--- config.mk ---
export PLATFORM = ihp-sg13g2
export DESIGN_NAME = dmem_port_arbiter
export DESIGN_NICKNAME = d
export VERILOG_FILES = /design/src/rtl/dmem_arb_pkg.sv /design/src/rtl/dmem_arb_grant.sv /design/src/rtl/dmem_port_arbiter.sv
export SDC_FILE = /design/constraint.sdc
export NUM_CORES = 1
export LEC_CHECK = 0
export ABC_CLOCK_PERIOD_IN_PS = 10240
export BUFFER_PORTS_ARGS = -buffer_cell sg13g2_buf_2
export CAP_MARGIN = 20
export CORE_AREA = 30 30 177 180
export CTS_CLUSTER_DIAMETER = 50
export DETAILED_ROUTE_END_ITERATION = 8
export DIE_AREA = 0 0 207 210
export GPL_ROUTABILITY_DRIVEN = 0
export PLACE_DENSITY_LB_ADDON = 0.1
export SLEW_MARGIN = 20
export SYNTH_ARGS = -nofsm -noshare
export SYNTH_HDL_FRONTEND = slang
export SYNTH_SLANG_ARGS = --single-unit
--- constraint.sdc ---
create_clock -name clk -period 10.24 [get_ports clk]
set_clock_uncertainty 0.2 [all_clocks]
set_input_delay 1.536 -clock clk [delete_from_list [all_inputs] [get_ports clk]]
set_output_delay 1.536 -clock clk [all_outputs]
set_load 0.05 [all_outputs]
--- src/rtl/dmem_arb_pkg.sv ---
// -----------------------------------------------------------------------------
// dmem_arb_pkg
//   Shared types and defaults for the data-memory port arbiter.
//   - arb_state_e : arbiter FSM states (IDLE -> ACCESS -> RESP -> IDLE)
//   - arb_owner_e : which requester currently owns the RAM port
//   - DEF_ADDR_W / DEF_DATA_W : default port widths
//   - WAIT_W : width of the wait-state counter (WAIT_CYCLES is 0..15)
// -----------------------------------------------------------------------------
package dmem_arb_pkg;

  typedef enum logic [1:0] {
    IDLE   = 2'd0,
    ACCESS = 2'd1,
    RESP   = 2'd2
  } arb_state_e;

  typedef enum logic {
    OWN_CPU = 1'b0,
    OWN_DMA = 1'b1
  } arb_owner_e;

  localparam int DEF_ADDR_W = 32;
  localparam int DEF_DATA_W = 32;
  localparam int WAIT_W     = 4;

endpackage

--- src/rtl/dmem_arb_grant.sv ---
// -----------------------------------------------------------------------------
// dmem_arb_grant
//   Grant decision for the shared data-memory port. The CPU normally wins,
//   but a DMA requester that has been passed over STARVE_MAX times in a row
//   is forced through on the next arbitration.
//
// Ports
//   clk         in   clock, rising edge
//   rst         in   asynchronous active-high reset (clears starve counter)
//   cpu_req     in   CPU request level
//   dma_req     in   DMA/debug request level
//   sample_en   in   arbitration slot (arbiter is idle); counter only moves here
//   grant_valid out  a grant is issued this cycle
//   grant_dma   out  1 = DMA wins, 0 = CPU wins (meaningful with grant_valid)
// -----------------------------------------------------------------------------
module dmem_arb_grant #(
  parameter int STARVE_MAX = 4
) (
  input  logic clk,
  input  logic rst,
  input  logic cpu_req,
  input  logic dma_req,
  input  logic sample_en,
  output logic grant_valid,
  output logic grant_dma
);

  localparam int CNT_W = $clog2(STARVE_MAX + 1);
  localparam logic [CNT_W-1:0] CNT_MAX = CNT_W'(STARVE_MAX);

  logic [CNT_W-1:0] starve_q;
  logic [CNT_W-1:0] starve_d;
  logic             starved;

  assign starved     = (starve_q == CNT_MAX);
  assign grant_valid = sample_en & (cpu_req | dma_req);
  assign grant_dma   = sample_en & dma_req & (starved | ~cpu_req);

  // Counts consecutive CPU wins over a waiting DMA. Any slot in which DMA is
  // not waiting, or in which DMA wins, ends the run.
  always_comb begin
    starve_d = starve_q;
    if (sample_en) begin
      if (grant_dma | ~dma_req) begin
        starve_d = '0;
      end else if (!starved) begin
        starve_d = starve_q + 1'b1;
      end
    end
  end

  always_ff @(posedge clk or posedge rst) begin
    if (rst) begin
      starve_q <= '0;
    end else begin
      starve_q <= starve_d;
    end
  end

endmodule

--- src/rtl/dmem_port_arbiter.sv ---
// -----------------------------------------------------------------------------
// dmem_port_arbiter
//   Shares one data-memory port between the pipeline MEM stage (CPU) and a
//   DMA/debug requester. Each access is IDLE (grant) -> ACCESS (1+WAIT_CYCLES
//   cycles) -> RESP (one-cycle ack) -> IDLE, so a new request can be issued
//   every WAIT_CYCLES+3 cycles. Requests are sampled only in IDLE; the
//   winner's we/addr/wdata are latched at grant and later requester activity
//   cannot disturb the access in flight.
//
// Ports
//   clk, rst                  clock (rising) / asynchronous active-high reset
//   cpu_req/we/addr/wdata     CPU request, held until cpu_ack
//   cpu_ack                   one-cycle completion pulse
//   cpu_rdata                 read data, valid with cpu_ack and held after
//   cpu_stall                 cpu_req & ~cpu_ack, to the hazard unit
//   dma_req/we/addr/wdata     DMA request, same protocol as CPU
//   dma_ack, dma_rdata        DMA completion / read data
//   ram_re                    read strobe, high every ACCESS cycle of a read
//   ram_we                    write strobe, single pulse on last ACCESS cycle
//   ram_addr, ram_wdata       latched byte address / write data
//   ram_rdata                 combinational RAM read data
//   busy                      arbiter not idle
// -----------------------------------------------------------------------------
module dmem_port_arbiter
  import dmem_arb_pkg::*;
#(
  parameter int ADDR_W      = DEF_ADDR_W,
  parameter int DATA_W      = DEF_DATA_W,
  parameter int WAIT_CYCLES = 1,
  parameter int STARVE_MAX  = 4
) (
  input  logic              clk,
  input  logic              rst,

  input  logic              cpu_req,
  input  logic              cpu_we,
  input  logic [ADDR_W-1:0] cpu_addr,
  input  logic [DATA_W-1:0] cpu_wdata,
  output logic              cpu_ack,
  output logic [DATA_W-1:0] cpu_rdata,
  output logic              cpu_stall,

  input  logic              dma_req,
  input  logic              dma_we,
  input  logic [ADDR_W-1:0] dma_addr,
  input  logic [DATA_W-1:0] dma_wdata,
  output logic              dma_ack,
  output logic [DATA_W-1:0] dma_rdata,

  output logic              ram_re,
  output logic              ram_we,
  output logic [ADDR_W-1:0] ram_addr,
  output logic [DATA_W-1:0] ram_wdata,
  input  logic [DATA_W-1:0] ram_rdata,

  output logic              busy
);

  localparam logic [WAIT_W-1:0] WAIT_INIT = WAIT_W'(WAIT_CYCLES);

  arb_state_e        state_q,     state_d;
  arb_owner_e        owner_q,     owner_d;
  logic              we_q,        we_d;
  logic [ADDR_W-1:0] addr_q,      addr_d;
  logic [DATA_W-1:0] wdata_q,     wdata_d;
  logic [WAIT_W-1:0] wait_q,      wait_d;
  logic [DATA_W-1:0] cpu_rdata_q, cpu_rdata_d;
  logic [DATA_W-1:0] dma_rdata_q, dma_rdata_d;

  logic grant_valid;
  logic grant_dma;
  logic in_access;
  logic last_access;

  dmem_arb_grant #(
    .STARVE_MAX (STARVE_MAX)
  ) u_grant (
    .clk         (clk),
    .rst         (rst),
    .cpu_req     (cpu_req),
    .dma_req     (dma_req),
    .sample_en   (state_q == IDLE),
    .grant_valid (grant_valid),
    .grant_dma   (grant_dma)
  );

  assign in_access   = (state_q == ACCESS);
  assign last_access = in_access & (wait_q == '0);

  always_comb begin
    state_d     = state_q;
    owner_d     = owner_q;
    we_d        = we_q;
    addr_d      = addr_q;
    wdata_d     = wdata_q;
    wait_d      = wait_q;
    cpu_rdata_d = cpu_rdata_q;
    dma_rdata_d = dma_rdata_q;

    case (state_q)
      IDLE: begin
        if (grant_valid) begin
          owner_d = grant_dma ? OWN_DMA : OWN_CPU;
          we_d    = grant_dma ? dma_we    : cpu_we;
          addr_d  = grant_dma ? dma_addr  : cpu_addr;
          wdata_d = grant_dma ? dma_wdata : cpu_wdata;
          wait_d  = WAIT_INIT;
          state_d = ACCESS;
        end
      end

      ACCESS: begin
        if (wait_q == '0) begin
          // RAM read data is combinational from ram_addr, so it is stable on
          // the final ACCESS cycle and captured at its closing edge.
          if (!we_q) begin
            if (owner_q == OWN_DMA) begin
              dma_rdata_d = ram_rdata;
            end else begin
              cpu_rdata_d = ram_rdata;
            end
          end
          state_d = RESP;
        end else begin
          wait_d = wait_q - 1'b1;
        end
      end

      RESP: begin
        state_d = IDLE;
      end

      default: begin
        state_d = IDLE;
      end
    endcase
  end

  always_ff @(posedge clk or posedge rst) begin
    if (rst) begin
      state_q     <= IDLE;
      owner_q     <= OWN_CPU;
      we_q        <= 1'b0;
      addr_q      <= '0;
      wdata_q     <= '0;
      wait_q      <= '0;
      cpu_rdata_q <= '0;
      dma_rdata_q <= '0;
    end else begin
      state_q     <= state_d;
      owner_q     <= owner_d;
      we_q        <= we_d;
      addr_q      <= addr_d;
      wdata_q     <= wdata_d;
      wait_q      <= wait_d;
      cpu_rdata_q <= cpu_rdata_d;
      dma_rdata_q <= dma_rdata_d;
    end
  end

  // Strobes decode from registered state only, so an asynchronous reset
  // drops ram_we immediately and a partially waited write never lands.
  assign ram_re    = in_access & ~we_q;
  assign ram_we    = last_access & we_q;
  assign ram_addr  = addr_q;
  assign ram_wdata = wdata_q;

  assign cpu_ack   = (state_q == RESP) & (owner_q == OWN_CPU);
  assign dma_ack   = (state_q == RESP) & (owner_q == OWN_DMA);
  assign cpu_rdata = cpu_rdata_q;
  assign dma_rdata = dma_rdata_q;
  assign cpu_stall = cpu_req & ~cpu_ack;
  assign busy      = (state_q != IDLE);

endmodule

==> summary.json, run 1 <==
{
  "setup_path": {
    "cell_repeated_most_along_the_worst_path": "sg13g2_buf_2",
    "worstPathMaxFanout": 7,
    "path_cells": "buf_2 -> nor2b_1 -> buf_2",
    "worst_setup_path_start_kind": "input pin",
    "critical_path.endpoint_type": "output port",
    "crit_type": "in2out",
    "slowest_delay_ns": 0.16,
    "crit_arrival_ns": 1.90,
    "cpMaxStageDelayCell": "sg13g2_buf_2",
    "worstPathRequired_ns": 8.50
  },
  "die": {
    "initial_utilization": 0.509,
    "die_w_um": 207,
    "overall_die_height_um": 210,
    "floorplan.die_area_sq_um": 43500,
    "boundaryPins": 300,
    "num_rows": 39,
    "tapCellCount": 0,
    "core_region_area_sq_um": 21600
  },
  "synth": {
    "synth.cell_area_sq_um": 11000,
    "synth-seq-area-share": 0.619,
    "syn-mean-instance-area_sq_um": 19.8,
    "yosys.area.top_type": "sg13g2_dfrbpq_1",
    "synth.lib_cells_used.distinct": 25,
    "syn-instance-count": 554,
    "ys_seq_elements": 139,
    "synth_fp_nets": 720,
    "yosys-top-cells-area": "sg13g2_dfrbpq_1 62%, sg13g2_mux2_1 11%, sg13g2_a221oi_1 8.6%",
    "synth_top_area_frac": 0.619,
    "ys.flop_type": "sg13g2_dfrbpq_1",
    "synth_warnings": 1
  },
  "sta": {
    "setup_total_negative_slack_ns": 0,
    "final-hold-violation-count": 0,
    "final.setup.worst_slack_ns": 6.60,
    "timing.final.crit_share": 0.355,
    "finalCriticalPeriod_ns": 3.64,
    "fmax_mhz": 275,
    "setup_violations": 0,
    "relSlewSlack": 0.814,
    "fanout_violations": 1,
    "max_slew.worst_pin.slew_ns": 0.468,
    "final-max-slew-violation-count": 0,
    "rsz0062_at_grt": "false"
  },
  "placement": {
    "placement.io_buffers": 299,
    "place.detailed.hpwl_um": 25700,
    "place.detailed.instances": 879,
    "place_ws_ns": 6.60
  },
  "run_status": {
    "failed_checks": "fanout limit",
    "status": "complete, but fails checks"
  },
  "detailed_routing": {
    "drt_iter0_drc": 321,
    "route.final.wire_length_um": 31000,
    "route.vias.total": 5195,
    "antenna_left": 0,
    "post_drt_wl_per_cell_um": 33.0,
    "drt_pre_antenna_iters": 5,
    "drt_drc_violations_left": 0,
    "routed-wl-metal3_um": 14500,
    "metal2_length_um": 15900,
    "avgViaCountPerCell": 5.53,
    "metal4_length_um": 614
  },
  "clock_tree": {
    "cts_hold_buf": 0,
    "clkTransAtPathRegs_ns": 0.02,
    "numCtsBuffers": 49,
    "cts_root_buffer": "sg13g2_buf_8",
    "postCtsSetupBuffers": 0,
    "cts_tree": "done",
    "cts_sinks": 139,
    "clock_latency_ns": 0.36,
    "number_of_buffers_between_clock_root_and_the_deepest_sink": 3,
    "htreeDepth": 5,
    "post_cts.resized_instances": 0
  },
  "pwr": {
    "vdd_drop_max_v": 0.00456,
    "power_leakage_nw": 519,
    "power_density_nw_per_um2": 182
  },
  "global_route": {
    "globalRoute.totalOverflow": 0,
    "grt_pass1_wl_um": 44400,
    "grt_max_degree": 17,
    "antenna_found_initial": 0,
    "track_usage": 0.0928,
    "via_count_of_the_first_global_routing_pass": 5705
  },
  "layout": {
    "antenna_diodes": 0,
    "fraction_of_layout_cells_with_a_size_suffix_above_1": 0.374,
    "fin_nets": 1096,
    "final-instance-count-excl-fill": 939,
    "syn2layout_area_growth_pct": 39.5,
    "layout.core_utilization": 0.710
  },
  "flow_run": {
    "max-cap-violations": 0
  },
  "min_path": {
    "hold_path.class": "reg2reg"
  }
}
## final cells by class
cell class,instances,area [sq um]
sequential,139,6810
clock inverter,11,59.9
multi-input combinational,249,3090
clock buffer,49,1500
timing repair buffer,358,3140
inverter,133,726
fill,966,6250
## power by group
group | internal, mW | switching, mW | total, mW
Clock | 0.465 | 0.196 | 0.662
Combinational | 0.294 | 0.659 | 0.952
Sequential | 1.08 | 0.0931 | 1.17
## layout by cell type, fill, tap and decap left out, types with 9 or more instances in the layout
| cell | instances |
|---|---|
| sg13g2_o21ai_1 | 9 |
| sg13g2_inv_1 | 143 |
| sg13g2_dfrbpq_1 | 139 |
| sg13g2_buf_8 | 33 |
| sg13g2_nor2_1 | 73 |
| sg13g2_a221oi_1 | 65 |
| sg13g2_buf_16 | 16 |
| sg13g2_buf_1 | 59 |
| sg13g2_mux2_1 | 64 |
| sg13g2_buf_2 | 299 |
## per-layer routing
| layer | part of all wire | track usage | up-vias |
|---|---|---|---|
| Metal3 | 0.47 | 0.154 | 87 |
| Metal5 | 0.00013 | 0 | - |
| Metal1 | - | - | 2710 |
| Metal2 | 0.51 | 0.222 | 2396 |
| Metal4 | 0.020 | 0.00119 | 2 |
## worst paths after layout
check,startpoint,end,slack [ns],cells past startpoint
max,cpu_req,cpu_stall,6.60,3
min,ram_wdata[6],ram_wdata[6],0.10,2
max reg2reg,wait_q[0],dma_rdata[4],8.19,8
min reg2reg,ram_wdata[6],ram_wdata[6],0.10,2
max in group asynchronous,rst,ram_wdata[16],7.53,6
min in group asynchronous,rst,cpu_rdata[22],1.31,2
## worst max-delay path, delay by kind of cell
kind,cells,cell delay (ns)
buffers and inverters,2,0.25
AND/OR/NAND/NOR,1,0.11
## Yosys cell counts, types with 2 or more instances
library cell and instances:
sg13g2_nand3_1 3, sg13g2_nor2_1 73, sg13g2_o21ai_1 9, sg13g2_mux2_1 64
sg13g2_dfrbpq_1 139, sg13g2_nor3_1 4, sg13g2_a21o_1 3, sg13g2_a21oi_1 3
sg13g2_and2_1 3, sg13g2_inv_1 132, sg13g2_buf_8 6, sg13g2_nand4_1 2
sg13g2_nand2b_1 4, sg13g2_buf_2 8, sg13g2_nor2b_1 5, sg13g2_nand2_1 6
sg13g2_buf_4 2, sg13g2_a221oi_1 65, sg13g2_buf_1 17
## sequential cells by signal (all words and copies together) (netlist names)
register	flops
ram_wdata	32
owner_q	1
dma_rdata	32
wait_q	4
u_grant.starve_q	3
state_q	2
ram_addr	32
cpu_rdata	32
we_q	1
## kinds of logic (layout without fill, tap and decap cells)
group	count (synthesis)	after routing	synth area share
buffers and inverters	166	551	0.0994
flip-flops	139	139	0.619
AND/OR/NAND/NOR	105	105	0.0764
AO/OA/AOI/OAI	80	80	0.0992
multiplexers	64	64	0.106
## per-stage QoR
step / cell area [sq um] / hold slack [ns] / power [mW]
finish: 15300 / 0.104 / 2.79
global route: 15300 / 0.121 / 2.90
CTS: 15300 / 0.107 / 2.81
detailed placement: 13800 / 0.0963 / 2.14
global placement: 13800 / 0.0903 / 2.12
floorplan: 11000 / 0.0804 / 1.81
Note: power is estimated with default switching activity, not from simulation.
==> run 2: changes to the inputs <==
ABC_CLOCK_PERIOD_IN_PS = 3000   (was 10240)
CORE_AREA = 30 30 190 193   (was 30 30 177 180)
DIE_AREA = 0 0 220 223   (was 0 0 207 210)
clock period = 3 ns   (was 10.24 ns; I/O delays follow)
==> summary.json, run 2 (synthesis results as in run 1) <==
{
  "pwr": {
    "power_density": {"value": 619, "unit": "nW/um^2", "change": "+240%"},
    "power.share.sequential": {"value": 0.421, "change": "about the same"},
    "power.net_switching": {"value": 3.23, "unit": "mW", "change": "+240%"},
    "vdd_drop_max": {"value": 0.00962, "unit": "V", "change": "+110%"},
    "power_leakage": {"value": 780, "unit": "nW", "change": "+50%"},
    "switching_share": {"value": 0.340, "change": "-0.000560"},
    "power_frac_clock": {"value": 0.236, "change": "about the same"},
    "p_int": {"value": 6.28, "unit": "mW", "change": "+240%"},
    "power_frac_comb": {"value": 0.343, "change": "about the same"},
    "totalPowerFinal": {"value": 9.51, "unit": "mW", "change": "+240%"}
  },
  "detailed_routing": {
    "route.vias.total": {"value": 5228, "change": "+0.64%"},
    "routed-wl-metal3": {"value": 15400, "unit": "um", "change": "+6.2%"},
    "metal2_length": {"value": 15800, "unit": "um", "change": "-0.20%"},
    "post_drt_wl_per_cell": {"value": 33.5, "unit": "um", "change": "+1.6%"},
    "avgViaCountPerCell": {"value": 5.54, "change": "+0.21%"},
    "drt_drc_violations_left": {"value": 0, "change": "unchanged"},
    "highest_routed_layer": "Metal4",
    "metal4_length": {"value": 370, "unit": "um", "change": "-40%"},
    "drt_iter0_drc": {"value": 276, "change": "-14%"},
    "drt_pre_antenna_iters": {"value": 4, "change": "-1"},
    "antenna_left": {"value": 0, "change": "unchanged"},
    "route.final.wire_length": {"value": 31600, "unit": "um", "change": "+2.0%"}
  },
  "layout": {
    "fin_nets": {"value": 1100, "change": "+0.36%"},
    "antenna_diodes": {"value": 0, "change": "unchanged"},
    "most_used_cells_in_the_layout_excluding_fill_and_tap_cells": "300 x sg13g2_buf_2, 142 x sg13g2_inv_1, 139 x sg13g2_dfrbpq_1",
    "syn2layout_area_growth_pct": 39.8,
    "final.fill_count": {"value": 1337, "change": "+38%"},
    "final-instance-count-excl-fill": {"value": 943, "change": "+0.43%"},
    "most_frequent_standard_cell_in_the_layout_excluding_fill_and_tap_cells": "sg13g2_buf_2",
    "fraction_of_layout_cells_with_a_size_suffix_above_1": {"value": 0.374, "change": "+0.000535"},
    "final_cell_area": {"value": 15400, "unit": "sq um", "change": "+0.21%"}
  },
  "placement": {
    "place.detailed.hpwl": {"value": 26200, "unit": "um", "change": "+2.0%"},
    "dpl-instance-area": {"value": 13800, "unit": "sq um", "change": "+0.24%"},
    "place_ws": {"value": 1.00, "unit": "ns", "change": "-5.60 ns"},
    "place.detailed.instances": {"value": 883, "change": "+0.46%"},
    "placement.io_buffers": {"value": 299, "change": "unchanged"}
  },
  "sta": {
    "fanout_violations": {"value": 1, "change": "unchanged"},
    "final.setup.worst_slack": {"value": 1.09, "unit": "ns", "change": "-5.51 ns"},
    "fmax_mhz": 524,
    "setup_violations": {"value": 0, "change": "unchanged"},
    "finalCriticalPeriod_ns": 1.91,
    "timing.final.crit_share": 0.637,
    "setup_total_negative_slack": {"value": 0, "unit": "ns", "change": "unchanged"},
    "final-max-slew-violation-count": {"value": 0, "change": "unchanged"},
    "final-hold-violation-count": {"value": 0, "change": "unchanged"},
    "relSlewSlack": {"value": 0.822, "change": "+0.00878"},
    "rsz0062_at_grt": "false",
    "max_slew.worst_pin.slew": {"value": 0.446, "unit": "ns", "change": "-0.0220 ns"}
  },
  "setup_path": {
    "crit_type": "reg2out",
    "critical_path.endpoint_type": "output port",
    "slowest_delay": {"value": 0.26, "unit": "ns", "change": "+0.10 ns"},
    "worstPathRequired": {"value": 2.35, "unit": "ns", "change": "-6.15 ns"},
    "worst_setup_path_start_kind": "register",
    "cpMaxStageDelayCell": "sg13g2_or4_1",
    "worstPathMaxFanout": {"value": 6, "change": "-1"},
    "path_cells": "or4_1 -> nor2_1 -> and2_1 -> buf_2",
    "timing.critical_path.buf_inv": {"value": 1, "change": "-1"},
    "crit_arrival": {"value": 1.26, "unit": "ns", "change": "-0.64 ns"},
    "worst_path_dominant_cell_family": "simple AND/OR/NAND/NOR gates"
  },
  "die": {
    "num_rows": {"value": 43, "change": "+10%"},
    "boundaryPins": {"value": 300, "change": "unchanged"},
    "initial_utilization": {"value": 0.424, "change": "-0.0850"},
    "tapCellCount": {"value": 0, "change": "unchanged"},
    "floorplan.die_area": {"value": 49100, "unit": "sq um", "change": "+13%"},
    "core_region_area": {"value": 25900, "unit": "sq um", "change": "+20%"},
    "die_w": {"value": 220, "unit": "um", "change": "+6.3%"},
    "overall_die_height": {"value": 223, "unit": "um", "change": "+6.2%"}
  },
  "clock_tree": {
    "htreeDepth": {"value": 5, "change": "unchanged"},
    "cts_root_buffer": "sg13g2_buf_8",
    "clkTransAtPathRegs": {"value": 0.02, "unit": "ns", "change": "about the same"},
    "number_of_buffers_between_clock_root_and_the_deepest_sink": {"value": 3, "change": "unchanged"},
    "post_cts.resized_instances": {"value": 0, "change": "unchanged"},
    "cts_sinks": {"value": 139, "change": "unchanged"},
    "cts_hold_buf": {"value": 0, "change": "unchanged"},
    "numCtsBuffers": {"value": 49, "change": "unchanged"},
    "postCtsSetupBuffers": {"value": 0, "change": "unchanged"},
    "clock_latency": {"value": 0.37, "unit": "ns", "change": "about the same"},
    "cts_tree": "done"
  },
  "run_status": {
    "status": "complete, but fails checks",
    "failed_checks": "fanout limit"
  },
  "global_route": {
    "via_count_of_the_first_global_routing_pass": {"value": 5846, "change": "+2.5%"},
    "grt_max_degree": {"value": 17, "change": "unchanged"},
    "track_usage": {"value": 0.0851, "change": "-0.00776"},
    "antenna_found_initial": {"value": 0, "change": "unchanged"},
    "globalRoute.totalOverflow": {"value": 0, "change": "unchanged"},
    "grt_pass1_wl": {"value": 45000, "unit": "um", "change": "+1.3%"}
  },
  "min_path": {
    "hold_path.class": "in2reg"
  },
  "flow_run": {
    "max-cap-violations": {"value": 0, "change": "unchanged"}
  }
}
run 2: layer usage:
layer / GRT usage / up-vias
Metal1: - / 2717
Metal2: 0.198 / 2429
Metal3: 0.147 / 82
Metal4: 0 / 0
Metal5: 0 / -
run 2: worst paths after layout:
kind                              start       endpoint  slack [ns]  depth (start not counted)
max                           wait_q[1]         ram_we        1.09                          4
min                        cpu_addr[28]   ram_addr[28]        0.06                          3
max reg2reg                  state_q[0]  ram_wdata[27]        1.19                          8
min reg2reg                ram_addr[20]   ram_addr[20]        0.11                          2
max in group asynchronous           rst  ram_wdata[16]        1.66                          5
min in group asynchronous           rst  cpu_rdata[23]        0.18                          2
run 2: worst min-delay path, cell delays in order:
cell             delay (ns)
sg13g2_buf_2           0.06
sg13g2_inv_1           0.03
sg13g2_a221oi_1        0.05
run 2: area by class of cell:
| cell class | count | area, sq um | area share |
|---|---|---|---|
| flip-flops and latches | 139 | 6810 | 0.443 |
| inverters | 133 | 728 | 0.0474 |
| repair buffers | 362 | 3170 | 0.206 |
| clock buffers | 49 | 1500 | 0.0979 |
| multi-input cells | 249 | 3090 | 0.201 |
| clock inverters | 11 | 59.9 | 0.00390 |
run 2: metrics by stage:
step	util	hold slack, ns
final	0.593	0.0573
after global routing	0.593	0.0249
after CTS	0.593	0.0293
after detailed placement	0.533	0.0993
after global placement	0.533	0.101
after floorplan	-	0.0804
run 2: power by group through the flow:
stage | Combinational [mW] | Sequential [mW] | Clock, mW
3_5_place_dp | 3.29 | 4.02 | 0
2_1_floorplan | 0.889 | 5.29 | 0
3_3_place_gp | 3.26 | 4.00 | 0
6_report | 3.26 | 4.00 | 2.24
5_1_grt | 3.46 | 4.07 | 2.37
4_1_cts | 3.30 | 4.01 | 2.27
==> run 3: changes to the inputs <==
ABC_AREA = 1   (was unset)
ABC_CLOCK_PERIOD_IN_PS = 1800   (was 3000)
CORE_AREA = 30 30 189 192   (was 30 30 190 193)
DIE_AREA = 0 0 219 222   (was 0 0 220 223)
clock period = 1.8 ns   (was 3 ns; I/O delays follow)
==> summary.json, run 3 <==
{
  "sta": {
    "setup_total_negative_slack": {"value": 0, "unit": "ns", "change": "unchanged"},
    "final-max-slew-violation-count": {"value": 0, "change": "unchanged"},
    "finalCriticalPeriod_ns": 1.72,
    "fmax_mhz": 583,
    "final-hold-violation-count": {"value": 0, "change": "unchanged"},
    "rsz0062_at_grt": "false",
    "fanout_violations": {"value": 1, "change": "unchanged"},
    "max_slew.worst_pin.slew": {"value": 0.263, "unit": "ns", "change": "-0.182 ns"},
    "relSlewSlack": {"value": 0.895, "change": "+0.0727"},
    "setup_violations": {"value": 0, "change": "unchanged"},
    "final.setup.worst_slack": {"value": 0.0834, "unit": "ns", "change": "-1.01 ns"},
    "timing.final.crit_share": 0.954
  },
  "setup_path": {
    "timing.rr.end": "ram_addr[0]",
    "worstPathMaxFanout": {"value": 7, "change": "+1"},
    "worst_path_dominant_cell_family": "buffers and inverters",
    "timing.critical_path.buf_inv": {"value": 5, "change": "+4"},
    "slowest_delay": {"value": 0.37, "unit": "ns", "change": "+0.11 ns"},
    "cp-startpoint": "dma_req",
    "worst_setup_path_start_kind": "input pin",
    "timing.rr.start": "state_q[0]",
    "critical_path.endpoint_type": "register",
    "reg2reg_setup_slack": {"value": 0.12, "unit": "ns", "change": "-1.07 ns"},
    "worstPathRequired": {"value": 1.85, "unit": "ns", "change": "-0.50 ns"},
    "cpMaxStageDelayCell": "sg13g2_dlygate4sd3_1",
    "worst_setup_path_endpoint": "ram_addr[0]",
    "crit_arrival": {"value": 1.76, "unit": "ns", "change": "+0.50 ns"},
    "crit_cells": {"value": 9, "change": "+5"},
    "crit_type": "in2reg",
    "rr_worst_depth": {"value": 9, "change": "+1"},
    "path_cells": "dlygate4sd3_1 -> buf_2 -> nor2b_2 -> buf_1 -> buf_1 -> nand3_1 -> nand3_1 -> dlygate4sd3_1 -> nand2_1"
  },
  "layout": {
    "most_frequent_standard_cell_in_the_layout_excluding_fill_and_tap_cells": "sg13g2_buf_2",
    "fraction_of_layout_cells_with_a_size_suffix_above_1": {"value": 0.256, "change": "-0.118"},
    "final-instance-count-excl-fill": {"value": 1442, "change": "+53%"},
    "most_used_cells_in_the_layout_excluding_fill_and_tap_cells": "310 x sg13g2_buf_2, 268 x sg13g2_nand2_1, 183 x sg13g2_inv_1",
    "syn2layout_area_growth_pct": 57.3,
    "antenna_diodes": {"value": 0, "change": "unchanged"},
    "final.fill_count": {"value": 1020, "change": "-24%"},
    "fin_nets": {"value": 1599, "change": "+45%"}
  },
  "clock_tree": {
    "htreeDepth": {"value": 5, "change": "unchanged"},
    "clkTransAtPathRegs": {"value": 0.03, "unit": "ns", "change": "about the same"},
    "numCtsBuffers": {"value": 49, "change": "unchanged"},
    "clock_latency": {"value": 0.36, "unit": "ns", "change": "about the same"},
    "number_of_buffers_between_clock_root_and_the_deepest_sink": {"value": 3, "change": "unchanged"},
    "cts_root_buffer": "sg13g2_buf_8",
    "cts_sinks": {"value": 139, "change": "unchanged"},
    "cts_tree": "done"
  },
  "pwr": {
    "totalPowerFinal": {"value": 17.1, "unit": "mW", "change": "+79%"},
    "power_leakage": {"value": 546, "unit": "nW", "change": "-30%"},
    "power_density": {"value": 876, "unit": "nW/um^2", "change": "+41%"},
    "vdd_drop_max": {"value": 0.0170, "unit": "V", "change": "+76%"}
  },
  "synth": {
    "synth_top_cells_by_count": "268 x sg13g2_nand2_1, 173 x sg13g2_inv_1, 139 x sg13g2_dfrbpq_1",
    "dominant_cell_by_count_in_the_synthesized_netlist": "sg13g2_nand2_1",
    "yosys-top-cells-area": "sg13g2_dfrbpq_1 55%, sg13g2_nand2_1 16%, sg13g2_nand3_1 9.9%",
    "synth_top_area_frac": {"value": 0.550, "change": "-0.0695"},
    "syn-instance-count": {"value": 861, "change": "+55%"},
    "ys_seq_elements": {"value": 139, "change": "unchanged"},
    "yosys.area.top_type": "sg13g2_dfrbpq_1",
    "synth.lib_cells_used.distinct": {"value": 19, "change": "-24%"},
    "synth_fp_nets": {"value": 1027, "change": "+43%"},
    "ys.flop_type": "sg13g2_dfrbpq_1",
    "synth_warnings": {"value": 1, "change": "unchanged"},
    "syn-mean-instance-area": {"value": 14.4, "unit": "sq um", "change": "-28%"},
    "synth.cell_area": {"value": 12400, "unit": "sq um", "change": "+13%"},
    "synth-seq-area-share": {"value": 0.550, "change": "-0.0695"}
  },
  "die": {
    "boundaryPins": {"value": 300, "change": "unchanged"},
    "floorplan.die_area": {"value": 48600, "unit": "sq um", "change": "-0.90%"},
    "tapCellCount": {"value": 0, "change": "unchanged"},
    "num_rows": {"value": 42, "change": "-2.3%"},
    "core_region_area": {"value": 25100, "unit": "sq um", "change": "-2.9%"},
    "overall_die_height": {"value": 222, "unit": "um", "change": "-0.45%"},
    "initial_utilization": {"value": 0.492, "change": "+0.0680"},
    "die_w": {"value": 219, "unit": "um", "change": "-0.45%"}
  },
  "global_route": {
    "grt_pass1_wl": {"value": 58100, "unit": "um", "change": "+29%"},
    "via_count_of_the_first_global_routing_pass": {"value": 7905, "change": "+35%"},
    "grt_max_degree": {"value": 17, "change": "unchanged"},
    "antenna_found_initial": {"value": 0, "change": "unchanged"},
    "track_usage": {"value": 0.106, "change": "+0.0211"},
    "globalRoute.totalOverflow": {"value": 0, "change": "unchanged"}
  },
  "detailed_routing": {
    "route.vias.total": {"value": 7499, "change": "+43%"},
    "avgViaCountPerCell": {"value": 5.20, "change": "-6.2%"},
    "drt_drc_violations_left": {"value": 0, "change": "unchanged"},
    "drt_iter0_drc": {"value": 444, "change": "+61%"},
    "route.final.wire_length": {"value": 39200, "unit": "um", "change": "+24%"},
    "drt_pre_antenna_iters": {"value": 5, "change": "+1"},
    "antenna_left": {"value": 0, "change": "unchanged"},
    "post_drt_wl_per_cell": {"value": 27.2, "unit": "um", "change": "-19%"}
  },
  "placement": {
    "place.detailed.hpwl": {"value": 28500, "unit": "um", "change": "+8.5%"},
    "place_ws": {"value": 0.201, "unit": "ns", "change": "-0.801 ns"},
    "place.detailed.instances": {"value": 1223, "change": "+39%"},
    "placement.io_buffers": {"value": 299, "change": "unchanged"}
  },
  "min_path": {
    "hold_path.class": "in2reg"
  },
  "run_status": {
    "status": "complete, but fails checks",
    "failed_checks": "fanout limit"
  },
  "flow_run": {
    "max-cap-violations": {"value": 0, "change": "unchanged"}
  }
}
[run 3: changes by cell type after synthesis, moves of 5 or more]
| cell | delta |
|---|---|
| sg13g2_a221oi_1 | -65 |
| sg13g2_buf_1 | -5 |
| sg13g2_mux2_1 | -64 |
| sg13g2_inv_1 | +41 |
| sg13g2_nor2_1 | -68 |
| sg13g2_nand2_1 | +262 |
| sg13g2_buf_2 | +11 |
| sg13g2_buf_4 | +14 |
| sg13g2_o21ai_1 | +61 |
| sg13g2_nand3_1 | +132 |
[run 3: worst register-to-register path: cells and delay by family, from the launching register on]
kind / cells / stage delay, ns
flops: 1 / 0.20
buf+inv: 4 / 0.77
simple gates: 5 / 0.41
[run 3: cell type report]
class / count / area [sq um] / area share
timing repair buffer: 572 / 6120 / 0.314
inverter: 175 / 962 / 0.0494
clock buffer: 49 / 1500 / 0.0772
multi-input combinational: 496 / 4030 / 0.207
clock inverter: 11 / 59.9 / 0.00307
sequential: 139 / 6810 / 0.350
[run 3: per-layer routing]
metal | up-vias | routed length, um | GRT usage
Metal4 | 3 | 1300 | 0.00499
Metal5 | - | 19 | 0
Metal2 | 3412 | 20400 | 0.261
Metal1 | 3888 | - | -
Metal3 | 196 | 17400 | 0.170
[run 3: how the worst min path moves through the flow]
stage               cells after the start             to  slack (ns)     startpoint
finish                                  5   ram_addr[18]        0.01   dma_addr[18]
floorplan                               2      wait_q[3]        0.05      wait_q[3]
global placement                        2      wait_q[3]        0.06      wait_q[3]
CTS                                     5  ram_wdata[14]      0.0009  dma_wdata[14]
global route                            5  ram_wdata[14]       0.002  dma_wdata[14]
detailed placement                      2      wait_q[3]        0.07      wait_q[3]
[run 3: cells by family after synthesis]
logic type	synth area share
and+or+nand+nor	0.268
DFF	0.550
xor gates and xnor gates	0.00352
AOI/OAI and AO/OA	0.0542
buffers and inverters	0.125
[run 3: per-stage QoR]
| step | hold slack, ns | util | area [sq um] |
|---|---|---|---|
| after floorplan | 0.0490 | - | 12400 |
| after global placement | 0.0628 | 0.611 | 15400 |
| after detailed placement | 0.0697 | 0.611 | 15400 |
| after CTS | 0.000898 | 0.773 | 19400 |
| after global routing | 0.00205 | 0.775 | 19500 |
| final | 0.0102 | 0.775 | 19500 |
[run 3: report_power, final]
group / internal (mW) / switching [mW]
Clock: 2.65 / 1.11
Combinational: 2.02 / 4.46
Sequential: 6.30 / 0.514
[run 3: timing repair]
action	4_1_cts	5_1_grt
setup endpoints to repair	0	15
resized for setup	0	3
hold buffers	153	0
endpoints found under the hold margin	131	0
setup buffers	0	6
